==> src/rtl/sloth_seq_core.sv <==
// sloth_seq_core: sequential evaluator for straight-line register programs.
// One instruction {op, dst, src} per clock over an NREG x WIDTH register file.
`default_nettype none

module sloth_seq_core #(
   parameter  int WIDTH = 16,
   parameter  int NREG  = 4,
   parameter  int DEPTH = 16,
   localparam int RB    = $clog2(NREG),
   localparam int AB    = $clog2(DEPTH),
   localparam int IW    = 3 + RB + (RB + 1)
) (
   input  logic                  clk,
   input  logic                  rst_n,
   input  logic                  prog_we,
   input  logic [AB-1:0]         prog_addr,
   input  logic [IW-1:0]         prog_data,
   input  logic [AB:0]           prog_len,
   input  logic                  in_valid,
   output logic                  in_ready,
   input  logic [NREG*WIDTH-1:0] in_data,
   output logic                  out_valid,
   input  logic                  out_ready,
   output logic [NREG*WIDTH-1:0] out_data,
   output logic                  busy
);

   localparam logic [AB:0] DEPTH_W = (AB+1)'(DEPTH);

   typedef enum logic [1:0] {IDLE = 2'd0, RUN = 2'd1, DONE = 2'd2} state_t;

   state_t             state;
   logic [IW-1:0]      mem [DEPTH];
   logic [WIDTH-1:0]   r   [NREG];
   logic [WIDTH-1:0]   q   [NREG];
   logic [AB-1:0]      pc;
   logic [AB:0]        len;

   logic [IW-1:0]      instr;
   logic [2:0]         op;
   logic [RB-1:0]      dst;
   logic [RB:0]        src;
   logic [WIDTH-1:0]   s_val;
   logic [WIDTH-1:0]   d_val;
   logic [WIDTH-1:0]   alu;
   logic [AB:0]        len_sat;
   logic [AB:0]        pc_next;

   assign instr   = mem[pc];
   assign op      = instr[IW-1 -: 3];
   assign dst     = instr[RB+1 +: RB];
   assign src     = instr[RB:0];
   // Upper half of the source space selects the latched operand lanes.
   assign s_val   = src[RB] ? q[src[RB-1:0]] : r[src[RB-1:0]];
   assign d_val   = r[dst];
   assign len_sat = (prog_len > DEPTH_W) ? DEPTH_W : prog_len;
   assign pc_next = {1'b0, pc} + {{AB{1'b0}}, 1'b1};

   always_comb begin
      alu = d_val;
      case (op)
         3'd0: alu = s_val;
         3'd1: alu = d_val & s_val;
         3'd2: alu = d_val | s_val;
         3'd3: alu = d_val ^ s_val;
         3'd4: alu = {{(WIDTH-1){1'b0}}, (s_val == '0)};
         3'd5: alu = ~s_val;
         3'd6: alu = d_val + s_val;
         default: alu = d_val;
      endcase
   end

   // Program memory has no reset so a loaded program survives rst_n.
   always_ff @(posedge clk) begin
      if (prog_we && !busy)
         mem[prog_addr] <= prog_data;
   end

   always_ff @(posedge clk or negedge rst_n) begin
      if (!rst_n) begin
         state     <= IDLE;
         pc        <= '0;
         len       <= '0;
         out_valid <= 1'b0;
         busy      <= 1'b0;
         for (int i = 0; i < NREG; i++) begin
            r[i] <= '0;
            q[i] <= '0;
         end
      end else begin
         case (state)
            IDLE: begin
               if (in_valid) begin
                  for (int i = 0; i < NREG; i++) begin
                     r[i] <= in_data[i*WIDTH +: WIDTH];
                     q[i] <= in_data[i*WIDTH +: WIDTH];
                  end
                  pc   <= '0;
                  len  <= len_sat;
                  busy <= 1'b1;
                  if (len_sat == '0) begin
                     state     <= DONE;
                     out_valid <= 1'b1;
                  end else begin
                     state <= RUN;
                  end
               end
            end
            RUN: begin
               if (op != 3'd7)
                  r[dst] <= alu;
               pc <= pc_next[AB-1:0];
               if (pc_next == len) begin
                  state     <= DONE;
                  out_valid <= 1'b1;
               end
            end
            DONE: begin
               if (out_ready) begin
                  state     <= IDLE;
                  out_valid <= 1'b0;
                  busy      <= 1'b0;
               end
            end
            default: begin
               state     <= IDLE;
               out_valid <= 1'b0;
               busy      <= 1'b0;
            end
         endcase
      end
   end

   assign in_ready = rst_n && (state == IDLE);

   for (genvar g = 0; g < NREG; g++) begin : g_out
      assign out_data[g*WIDTH +: WIDTH] = r[g];
   end

endmodule

`default_nettype wire
==> config.mk <==
export PLATFORM = asap7
export DESIGN_NAME = sloth_seq_core
export DESIGN_NICKNAME = d
export VERILOG_FILES = /design/src/rtl/sloth_seq_core.sv
export SDC_FILE = /design/constraint.sdc
export NUM_CORES = 1
export LEC_CHECK = 0
export BUFFER_PORTS_ARGS = -buffer_cell BUFx4_ASAP7_75t_R
export CAP_MARGIN = 0
export CORE_UTILIZATION = 49
export CORNER = TC
export DETAILED_ROUTE_END_ITERATION = 7
export PLACE_DENSITY = 0.71
export RECOVER_POWER = 25
export SKIP_CTS_REPAIR_TIMING = 1
export SLEW_MARGIN = 20
export SYNTH_ARGS = -nofsm -noshare
export SYNTH_HDL_FRONTEND = slang
export SYNTH_SLANG_ARGS = --single-unit
==> constraint.sdc <==
# times in ps, capacitances in fF
create_clock -name clk -period 820 [get_ports clk]
set_input_delay 41 -clock clk [delete_from_list [all_inputs] [get_ports clk]]
set_output_delay 41 -clock clk [all_outputs]
set_load 0.5 [all_outputs]
; Yosys cells after proc, flatten, opt, wreduce, memory -nomap -nowiden
; Memory sizes are Yosys's and may differ from the RTL's.
; Index checks and enable logic that the tools add are counted.
[totals]
romBits = 0
ramBits = 128
elab_cells = 91
latch_bits = 0
n_memories = 1
output_inout_bits = 67
ff_bits = 141
[memory_table]
columns = name, depth, width, rd, rd_clocked_by_memory_dff, write_ports, line_no
row1 = mem, 16, 8, 1, 0, 1, 33  ; logic [IW-1:0] mem [DEPTH];
[op_classes]
bitwise = 7
muxes = 34
shifts = 0
n_reduce_logical = 15
div = 0
n_mul = 0
magnitude_cmp = 4
eq_ne = 15
addsub = 2
[op_table]
columns = op, n
row1 = 16-bit 2-to-1 mux, 8
row2 = 64-bit 2-to-1 mux, 2
row3 = 64-bit case mux with 2 select lines, 1
row4 = 16-bit case mux with 7 select lines, 1
row5 = 16-bit binary-select mux with 2-bit select, 3
row6 = 64-bit bitwise mux, 1
row7 = 16-bit demux with 2-bit select, 1
row8 = 16-bit adder, 1
row9 = 16-bit bitwise AND, 1
row10 = 16-bit zero test, 1
row11 = 16-bit inverter, 1
row12 = 16-bit bitwise OR, 1
row13 = 16-bit XOR, 1
row14 = "2-bit != test, second input constant", 5
row15 = "3-bit == test, second input constant", 3
row16 = 3-bit AND reduction, 3
row17 = 2-bit 2-to-1 mux, 4
row18 = 4-bit case mux with 2 select lines, 1
row19 = 1-bit 2-to-1 mux, 7
row20 = "3-bit by 2-bit == test with 1-bit output, second input constant", 2
row21 = "3-bit greater-or-equal comparator, second input constant", 2
row22 = 2-bit inverter with 3-bit output, 2
row23 = 1-bit case mux with 3 select lines, 2
row24 = 2-bit case mux with 3 select lines, 1
row25 = other kinds (19), 22

; Logic depth before layout (Yosys ltp)
; Gate-level depths: netlist (run 1).
; An unclocked memory read counts as a cell.
[logic_depth]
word_depth = 11
ltp_mapped = 20
depth_no_buf = 16

; Least setup slack after synthesis (run 1)
; Ideal clock, no wire load.
[synth_path]
kind = register to register
startpoint = register pc[0]
endpoint = register r, in the netlist out_data[12]
path_stages_with_launch = 21
period_less_slack_ps = 649.5
setup_slack_ps = 170.5
t_required_ps = 811.5
t_arrival_ps = 641.0
n_path_buf = 4
cell_sequence = DFFASRHQNx1 -> INVx2 -> BUFx6f -> BUFx3 -> AOI211x1 -> OA33x2 -> BUFx3 -> BUFx2 -> AND3x1 -> AO21x1 -> OA211x2 -> AO21x1 -> INVx1 -> FAx1 -> OA211x2 -> OA31x2 -> OA21x2 -> AND3x1 -> OR4x1 -> AND3x2 -> AO222x2
[synth_via]
elab_chain_cells = 11
[synth_lines]
columns = item, line_no
row1 = "start, declared", 36  ; logic [AB-1:0] pc;
row2 = "start signal, assigned", 112  ; pc <= pc_next[AB-1:0];
row3 = memory 16 x 8 bit (*), --
row4 = 2-bit inverter with 3-bit output (not written as such), 54  ; assign s_val = src[RB] ? q[src[RB-1:0]] : r[src[RB-1:0]];
row5 = 16-bit binary-select mux with 2-bit select, 54
row6 = 16-bit 2-to-1 mux (not written as such) (2 in series), 54
row7 = 16-bit 2-to-1 mux, 54
row8 = 16-bit adder (tied with other cells), 68  ; 3'd6: alu = d_val + s_val;
row9 = 16-bit case mux with 7 select lines, 61  ; case (op)
row10 = 64-bit bitwise mux, 111  ; r[dst] <= alu;
row11 = 64-bit 2-to-1 mux, 110  ; if (op != 3'd7)
row12 = 64-bit case mux with 2 select lines, 91  ; case (state)
row13 = "end signal, assigned by index", 95  ; r[i] <= in_data[i*WIDTH +: WIDTH];
row14 = "end signal, assigned by index", 111
row15 = "end, declared", 34  ; logic [WIDTH-1:0] r [NREG];
; Every way passes the cells marked *; elsewhere a longest branch is shown, timed or not. The select of a mux whose other input is x is not followed.
; A chain may end at the register's enable or synchronous reset.

; Worst setup path in the final report (run 1)
[layout_path]
startpoint = register pc[0]
endpoint = register r, in the netlist out_data[40]
; Same word-level chain as after synthesis.

==> results.toml, run 1 <==
[synth]
synthFlopType = "DFFASRHQNx1"
syn_inst = 1963
ys_seq_area_share_pct = 35.5
synth_cell_type_count = 52
syn_area_um2 = 256
synth.ff_latch_count = 269
async_flop_share_pct = 52.4
ys_warn_count = 1
avgSynthCellArea_um2 = 0.130

[route]
remaining_drc_errors = 0
first_pass_iters = 4
dr_total_vias = 21400
wl_m4_mm = 1.01
first_iter_violations = 497
drt-m2-wl_mm = 2.48
viasPerCell = 8.72
wl_per_cell_um = 3.03
m3_wirelength_mm = 3.69
ant_nets = 0
wl_mm = 7.43

[clock_network]
clk_path_buf_depth = 3
clk_latency_ps = 92
cts_buffers = 17
cts_tree = "built"
h-tree-depth = 1
cts.sink_count = 269
root_buffer = "BUFx8"
clk_pin_slew_ps = 18

[placement]
io_buffers = 152
dp.final_hpwl_mm = 5.08
place.gp.congestion = 0.662
post-place-cells = 2285
place_ws_ps = 66.7

[finish]
diodes = 0
drive_gt1_share_pct = 35.9
final_common_cell = "AO21x1"
final_cell_mix = "AO21x1 (234), NAND2x1 (173), OA21x2 (168)"
layout.nets = 2363
syn_to_final_growth_pct = 13.4
final_cells = 2455

[global_routing]
grt_start_max_net_pins = 114
grt_pass1_wl_mm = 10.5
grt_overflow = 0
grt_pass1_vias = 17607
grt_usage_pct = 13.6

[sta]
finClkSkew_ps = 10.7
fmax_mhz = 1260
worst_slew_pin_slew_ps = 264
rsz0062_at_grt = "false"
setup_viol = 0
slew_headroom_pct = 17.3
hold-worst-slack_ps = 0.689
finalCriticalPeriod_ps = 795
worst_slack_ps = 25.5
timing.final.crit_share_pct = 96.9
report.final.slew_viol_count = 0
finalHoldViolations = 0
setup_tns_ps = 0

[die]
fp.dieW_um = 24.8
coreArea_um2 = 517
start_util_pct = 49.5
fp.dieH_um = 24.8
die-area_um2 = 617
pin_count = 153
rows = 84

[worst_setup_path]
required_ps = 886
arrival_ps = 861
r2r-start = "pc[0]$_DFFE_PN0P_"
end_kind = "register"
crit_start = "pc[0]$_DFFE_PN0P_"
start_kind = "register"
worstSetupPathType = "register to register"
critPathMaxFanout = 103

[min_path]
min_path_type = "input port to register"
worstHoldStart = "in_data[56]"

[run_status]
status = "finished, final reports clean"

[job]
drv_cap = 0
[area by class of cell]
type                            instances  area, um2
Multi-Input combinational cell       1376        145
Tap cell                              168       4.90
Inverter                              154       6.77
Sequential cell                       269       90.8
Fill cell                            2568        227
Timing Repair Buffer                  317       28.6
Tie cell                              141       6.17
Clock inverter                          9       1.30
Clock buffer                           21       6.14
[sequential cells by signal (all words and copies together) (netlist names)]
register and flops:
mem 128, busy 1, out_valid 1, pc 4, state 2, q 64
len 5, out_data 64
[synthesized netlist by cell type (18+ instances only)]
cell type,n,area [um2]
AND2x2,60,5.25
AND3x1,90,7.87
AO211x2,26,6.07
AO21x1,234,20.5
AO221x1,19,2.77
AO222x2,28,4.90
AO22x1,20,2.62
AO32x1,36,4.20
AOI211x1,18,3.15
BUFx2,135,9.84
DFFASRHQNx1,141,53.5
DFFHQNx1,128,37.3
INVx1,152,6.65
NAND2x1,173,15.1
NOR2x1,140,12.2
OA211x2,100,11.7
OA21x2,168,17.1
OAI21x1,20,2.33
OR2x2,32,2.80
OR3x1,65,5.69
OR4x1,23,2.35
[through the flow]
stage | area [um2] | utilization, %
2_1_floorplan | 262 | -
3_3_place_gp | 272 | 52.6
6_report | 290 | 56.1
5_1_grt | 290 | 56.1
3_5_place_dp | 272 | 52.6
4_1_cts | 279 | 54.0
[critical path, cell delays in order, from the launching register on]
cell         delay [ps]
DFFASRHQNx1          66
BUFx10               45
AND2x2               42
AOI211x1             13
OA33x2               52
BUFx3                54
AND3x1               39
OR4x1                37
OA211x2              38
AO221x1              39
INVx1                19
FAx1                 23
OA211x2              46
OA31x2               32
OA21x2               38
OR3x1                33
AO21x1               23
AOI221x1             32
AO21x1               28
[kinds of logic (layout without fill, tap and decap cells)]
kind of cell | count (synthesis) | count (layout) | share of synthesized area (%)
flip-flops | 269 | 269 | 35.5
XOR/XNOR | 16 | 16 | 1.00
buffers and inverters | 317 | 501 | 7.68
adder cells (fa/ha/maj) | 12 | 12 | 0.645
other | 1 | 141 | 0.0171
AO/OA/AOI/OAI | 727 | 727 | 33.1
AND/OR/NAND/NOR | 621 | 621 | 22.0
[path summary, 6_finish.rpt]
path / endpoint / slack (ps) / depth (start not counted)
max: out_data[40]$_DFFE_PN0P_ / 25 / 18
min reg2reg: mem[9][1]$_DFFE_PP_ / 53 / 1
min in group asynchronous: q[41]$_DFFE_PN0P_ / 20 / 3
min: q[8]$_DFFE_PN0P_ / 0.7 / 3
max in group asynchronous: q[20]$_DFFE_PN0P_ / 707 / 3
max reg2reg: out_data[40]$_DFFE_PN0P_ / 25 / 18
[layer usage]
metal  GRT usage [%]  vias to the layer above  part of all wire (%)
M7             0.164                        -                  0.12
M2              31.1                    11753                    33
M6                 0                        4                     0
M5              2.66                        5                   3.2
M3              28.4                     1906                    50
M1                 -                     7498                     -
M4              3.88                      234                    14
Power of run 1 is left out: the tool's default activity adds up to more than one toggle a clock period on the data nets, which glitch-free logic cannot reach.
==> run 2, diff against run 1 <==
CORE_ASPECT_RATIO = 0.6   (was default)
CORE_MARGIN = 2.5   (was default)
==> results.toml, run 2 (same netlist as run 1, synthesis figures left out) <==
[route]
drt-m2-wl_mm = 2.68
first_pass_iters = 4
ant_nets = 0
wl_per_cell_um = 3.06
dr_total_vias = 21522
wl_m4_mm = 1.39
wl_mm = 7.50
remaining_drc_errors = 0
first_iter_violations = 654
viasPerCell = 8.79
routed.top_layer = "M6"
m3_wirelength_mm = 3.19

[clock_network]
cts_tree = "built"
clk_path_buf_depth = 3
root_buffer = "BUFx8"
cts.sink_count = 269
clk_pin_slew_ps = 21
h-tree-depth = 1
clk_latency_ps = 90
cts_buffers = 15

[die]
rows = 64
coreArea_um2 = 509
start_util_pct = 50.3
fp.dieW_um = 34.5
fp.dieH_um = 22.7
die-area_um2 = 783
pin_count = 153

[worst_setup_path]
worstSetupPathType = "register to register"
r2r-start = "pc[0]$_DFFE_PN0P_"
required_ps = 888
crit_path_frequent_cell = "OA211x2"
start_kind = "register"
r2r_cells = 17
reg2reg_slack_ps = 51
path_buf_inv = 2
critPathMaxFanout = 82
max_stage_delay_ps = 72
worst_path_dominant_cell_family = "compound AO/OA/AOI/OAI gates"
arrival_ps = 837
crit_chain = "BUFx10 > NAND2x1 > OA211x2 > OA21x2 > OAI21x1 > NAND2x1 > OA211x2 > AO221x1 > INVx1 > FAx1 > OA211x2 > OA31x2 > OA21x2 > OR3x1 > AO21x1 > AOI221x1 > AO21x1"
reg2reg_to = "out_data[24]$_DFFE_PN0P_"
end_kind = "register"
cpMaxStageDelayCell = "NAND2x1"

[finish]
syn_to_final_growth_pct = 12.6
drive_gt1_share_pct = 36.0
regMostFlops = "mem"
layout.nets = 2366
final_common_cell = "AO21x1"
largest_reg_flops = 128
final_cell_mix = "AO21x1 (234), NAND2x1 (173), OA21x2 (168)"
diodes = 0

[sta]
setup_viol = 0
rsz0062_at_grt = "false"
finClkSkew_ps = 10.5
worst_slew_pin_slew_ps = 435
fmax_mhz = 1300
finalHoldViolations = 0
setup_tns_ps = 0
finalCriticalPeriod_ps = 769
timing.final.crit_share_pct = 93.8
slew_headroom_pct = -36.0
report.final.slew_viol_count = 81

[min_path]
worstHoldStart = "in_data[22]"
whs_path_depth = 3
min_path_type = "input port to register"
hold_end = "out_data[22]$_DFFE_PN0P_"

[global_routing]
grt_overflow = 0
grt_start_max_net_pins = 106
grt_pass1_wl_mm = 10.8
grt_usage_pct = 10.9
grt_pass1_vias = 17765

[placement]
io_buffers = 152
dp.final_hpwl_mm = 5.42
place.gp.congestion = 0.678

[run_status]
status = "finished, violations left"
failed_checks = "slew limit"

[job]
drv_cap = 0
## run 2: cell count changes in the layout (fill, tap and decap cells not counted), sizes merged
cell	previous run	this run
CKINVDC	2	0
INV	161	160
BUF	338	342
## run 2: cell type report
class	instances	area (um2)
Clock buffer	20	5.07
Clock inverter	6	0.554
Fill cell	2650	221
Inverter	154	6.77
Multi-Input combinational cell	1376	145
Sequential cell	269	90.8
Tap cell	161	4.69
Tie cell	141	6.17
Timing Repair Buffer	322	28.6
## run 2: tightest hold or removal path: stages
cell	delay (ps)
BUFx2	15
BUFx4	24
AO222x2	29
## run 2: how the worst max path moves through the flow
stage / start / endpoint / slack (ps) / depth (start not counted)
global route: pc[0]$_DFFE_PN0P_ / out_data[24]$_DFFE_PN0P_ / 46 / 17
finish: pc[0]$_DFFE_PN0P_ / out_data[24]$_DFFE_PN0P_ / 51 / 17
floorplan: pc[0]$_DFFE_PN0P_ / out_data[12]$_DFFE_PN0P_ / 171 / 20
detailed placement: pc[0]$_DFFE_PN0P_ / out_data[56]$_DFFE_PN0P_ / 85 / 18
global placement: pc[0]$_DFFE_PN0P_ / out_data[40]$_DFFE_PN0P_ / 95 / 18
CTS: pc[0]$_DFFE_PN0P_ / out_data[30]$_DFFE_PN0P_ / 80 / 18
## run 2: layer usage
| metal | track usage, % | up-vias |
|---|---|---|
| M7 | 0 | - |
| M6 | 0 | 0 |
| M5 | 1.88 | 6 |
| M4 | 5.34 | 239 |
| M3 | 19.5 | 2204 |
| M2 | 26.8 | 11571 |
| M1 | - | 7502 |
## run 2: per-stage QoR
step                cell area, um2  utilization, %  hold slack, ps  std cells  setup slack, ps
floorplan                      262               -            19.8       2103              171
global placement               272            53.4            53.4       2279             94.9
detailed placement             272            53.4            54.0       2279             85.4
CTS                            277            54.6           -25.9       2305             79.7
global route                   288            56.6           0.633       2449             45.7
finish                         288            56.6            5.32       2449             51.2
Power of run 2 is left out for the same reason.
==> run 3, diff against run 2 <==
BUFFER_PORTS_ARGS = default   (was -buffer_cell BUFx4_ASAP7_75t_R)
DONT_BUFFER_PORTS = 1   (was default)
PLACE_DENSITY = 0.68   (was 0.71)
==> results.toml, run 3 (same netlist as run 1, synthesis figures left out) <==
[finish]
syn_to_final_growth_pct = 9.42
layout.nets = 2312
final_common_cell = "BUFx2"
final_cell_mix = "BUFx2 (238), AO21x1 (234), NAND2x1 (173)"
diodes = 0
regMostFlops = "mem"
largest_reg_flops = 128
drive_gt1_share_pct = 34.4

[sta]
slew_headroom_pct = -65.9
finalCriticalPeriod_ps = 738
worst_slew_pin_slew_ps = 531
setup_viol = 0
rsz0062_at_grt = "false"
setup_tns_ps = 0
timing.final.crit_share_pct = 90.1
report.final.slew_viol_count = 91
finalHoldViolations = 0
hold-worst-slack_ps = 0.958
finClkSkew_ps = 9.22
fmax_mhz = 1350

[worst_setup_path]
worstSetupPathType = "register to register"
crit_start = "pc[0]$_DFFE_PN0P_"
max_stage_delay_ps = 69
r2r-start = "pc[0]$_DFFE_PN0P_"
cpMaxStageDelayCell = "DFFASRHQNx1"
required_ps = 885
crit_chain = "INVx2 > AOI211x1 > OA33x2 > BUFx6f > AND3x1 > OR4x1 > OA211x2 > AO21x1 > INVx1 > FAx1 > OA211x2 > OA31x2 > OA21x2 > OR3x1 > AO21x1 > AOI221x1 > AO21x1"
end_kind = "register"
critPathMaxFanout = 58
crit_path_frequent_cell = "AO21x1"
arrival_ps = 803
start_kind = "register"

[global_routing]
grt_start_max_net_pins = 143
grt_pass1_wl_mm = 10.6
grt_overflow = 0
grt_usage_pct = 10.9
grt_pass1_vias = 16566

[run_status]
status = "finished, violations left"
failed_checks = "slew limit"

[clock_network]
clk_pin_slew_ps = 17
cts.sink_count = 269
cts_tree = "built"
h-tree-depth = 1
cts_buffers = 15
clk_path_buf_depth = 3
root_buffer = "BUFx8"
clk_latency_ps = 89

[route]
wl_per_cell_um = 3.21
first_iter_violations = 705
first_pass_iters = 5
viasPerCell = 8.88
wl_mm = 7.68
dr_total_vias = 21248
ant_nets = 0
remaining_drc_errors = 0

[die]
coreArea_um2 = 509
die-area_um2 = 783
fp.dieW_um = 34.5
pin_count = 153
start_util_pct = 50.3
rows = 64
fp.dieH_um = 22.7

[placement]
dp.final_hpwl_mm = 5.42
io_buffers = 0
place.gp.congestion = 0.679

[min_path]
worstHoldStart = "prog_data[6]"
min_path_type = "input port to register"

[job]
drv_cap = 0
run 3: changes by cell type in the layout (fill, tap and decap cells not counted):
| cell | before | now |
|---|---|---|
| BUFx24 | 0 | 1 |
| BUFx2 | 148 | 238 |
| BUFx4 | 151 | 1 |
| BUFx6f | 3 | 8 |
| BUFx5 | 0 | 1 |
| INVx3 | 3 | 5 |
| INVx8 | 1 | 0 |
| BUFx8 | 5 | 3 |
| INVx4 | 1 | 2 |
| BUFx10 | 3 | 1 |
run 3: layer usage:
layer,wire (um),vias to the layer above,track usage [%]
M4,1640,262,6.70
M2,2670,11297,26.9
M6,8,0,0
M5,276,12,2.72
M1,-,7393,-
M3,3090,2284,17.8
M7,0,-,0
run 3: per-stage QoR:
step           cell area (um2)  utilization (%)  std cells  worst slack, ps
5_1_grt                    280             55.0       2394             66.9
4_1_cts                    262             51.5       2155             99.5
3_3_place_gp               257             50.5       2130              109
3_5_place_dp               257             50.5       2130              103
2_1_floorplan              262                -       2103              171
6_report                   280             55.0       2394             81.5
run 3: final cells by class:
cell class | count | area [um2]
Inverter | 154 | 6.77
Clock inverter | 8 | 0.642
Clock buffer | 17 | 4.56
Tap cell | 161 | 4.69
Sequential cell | 269 | 90.8
Timing Repair Buffer | 268 | 20.9
Multi-Input combinational cell | 1376 | 145
Fill cell | 2505 | 229
Tie cell | 141 | 6.17
run 3: final timing paths:
| check | slack, ps | end | depth (start not counted) |
|---|---|---|---|
| setup / recovery | 82 | out_data[56]$_DFFE_PN0P_ | 17 |
| hold / removal | 1 | mem[13][6]$_DFFE_PP_ | 2 |
| setup reg to reg | 82 | out_data[56]$_DFFE_PN0P_ | 17 |
| hold reg to reg | 55 | mem[9][1]$_DFFE_PP_ | 1 |
| max in group asynchronous | 604 | q[15]$_DFFE_PN0P_ | 4 |
| min in group asynchronous | 54 | q[19]$_DFFE_PN0P_ | 4 |
run 3: worst max-delay path: cells and delay by family, from the launching register on:
kind / cells / cell delay, ps
AO/OA/AOI/OAI: 10 / 359
adder cells (fa/ha/maj): 1 / 28
buffers and inverters: 3 / 126
flip-flops: 1 / 69
AND/OR/NAND/NOR: 3 / 104
Power of run 3 is left out for the same reason.
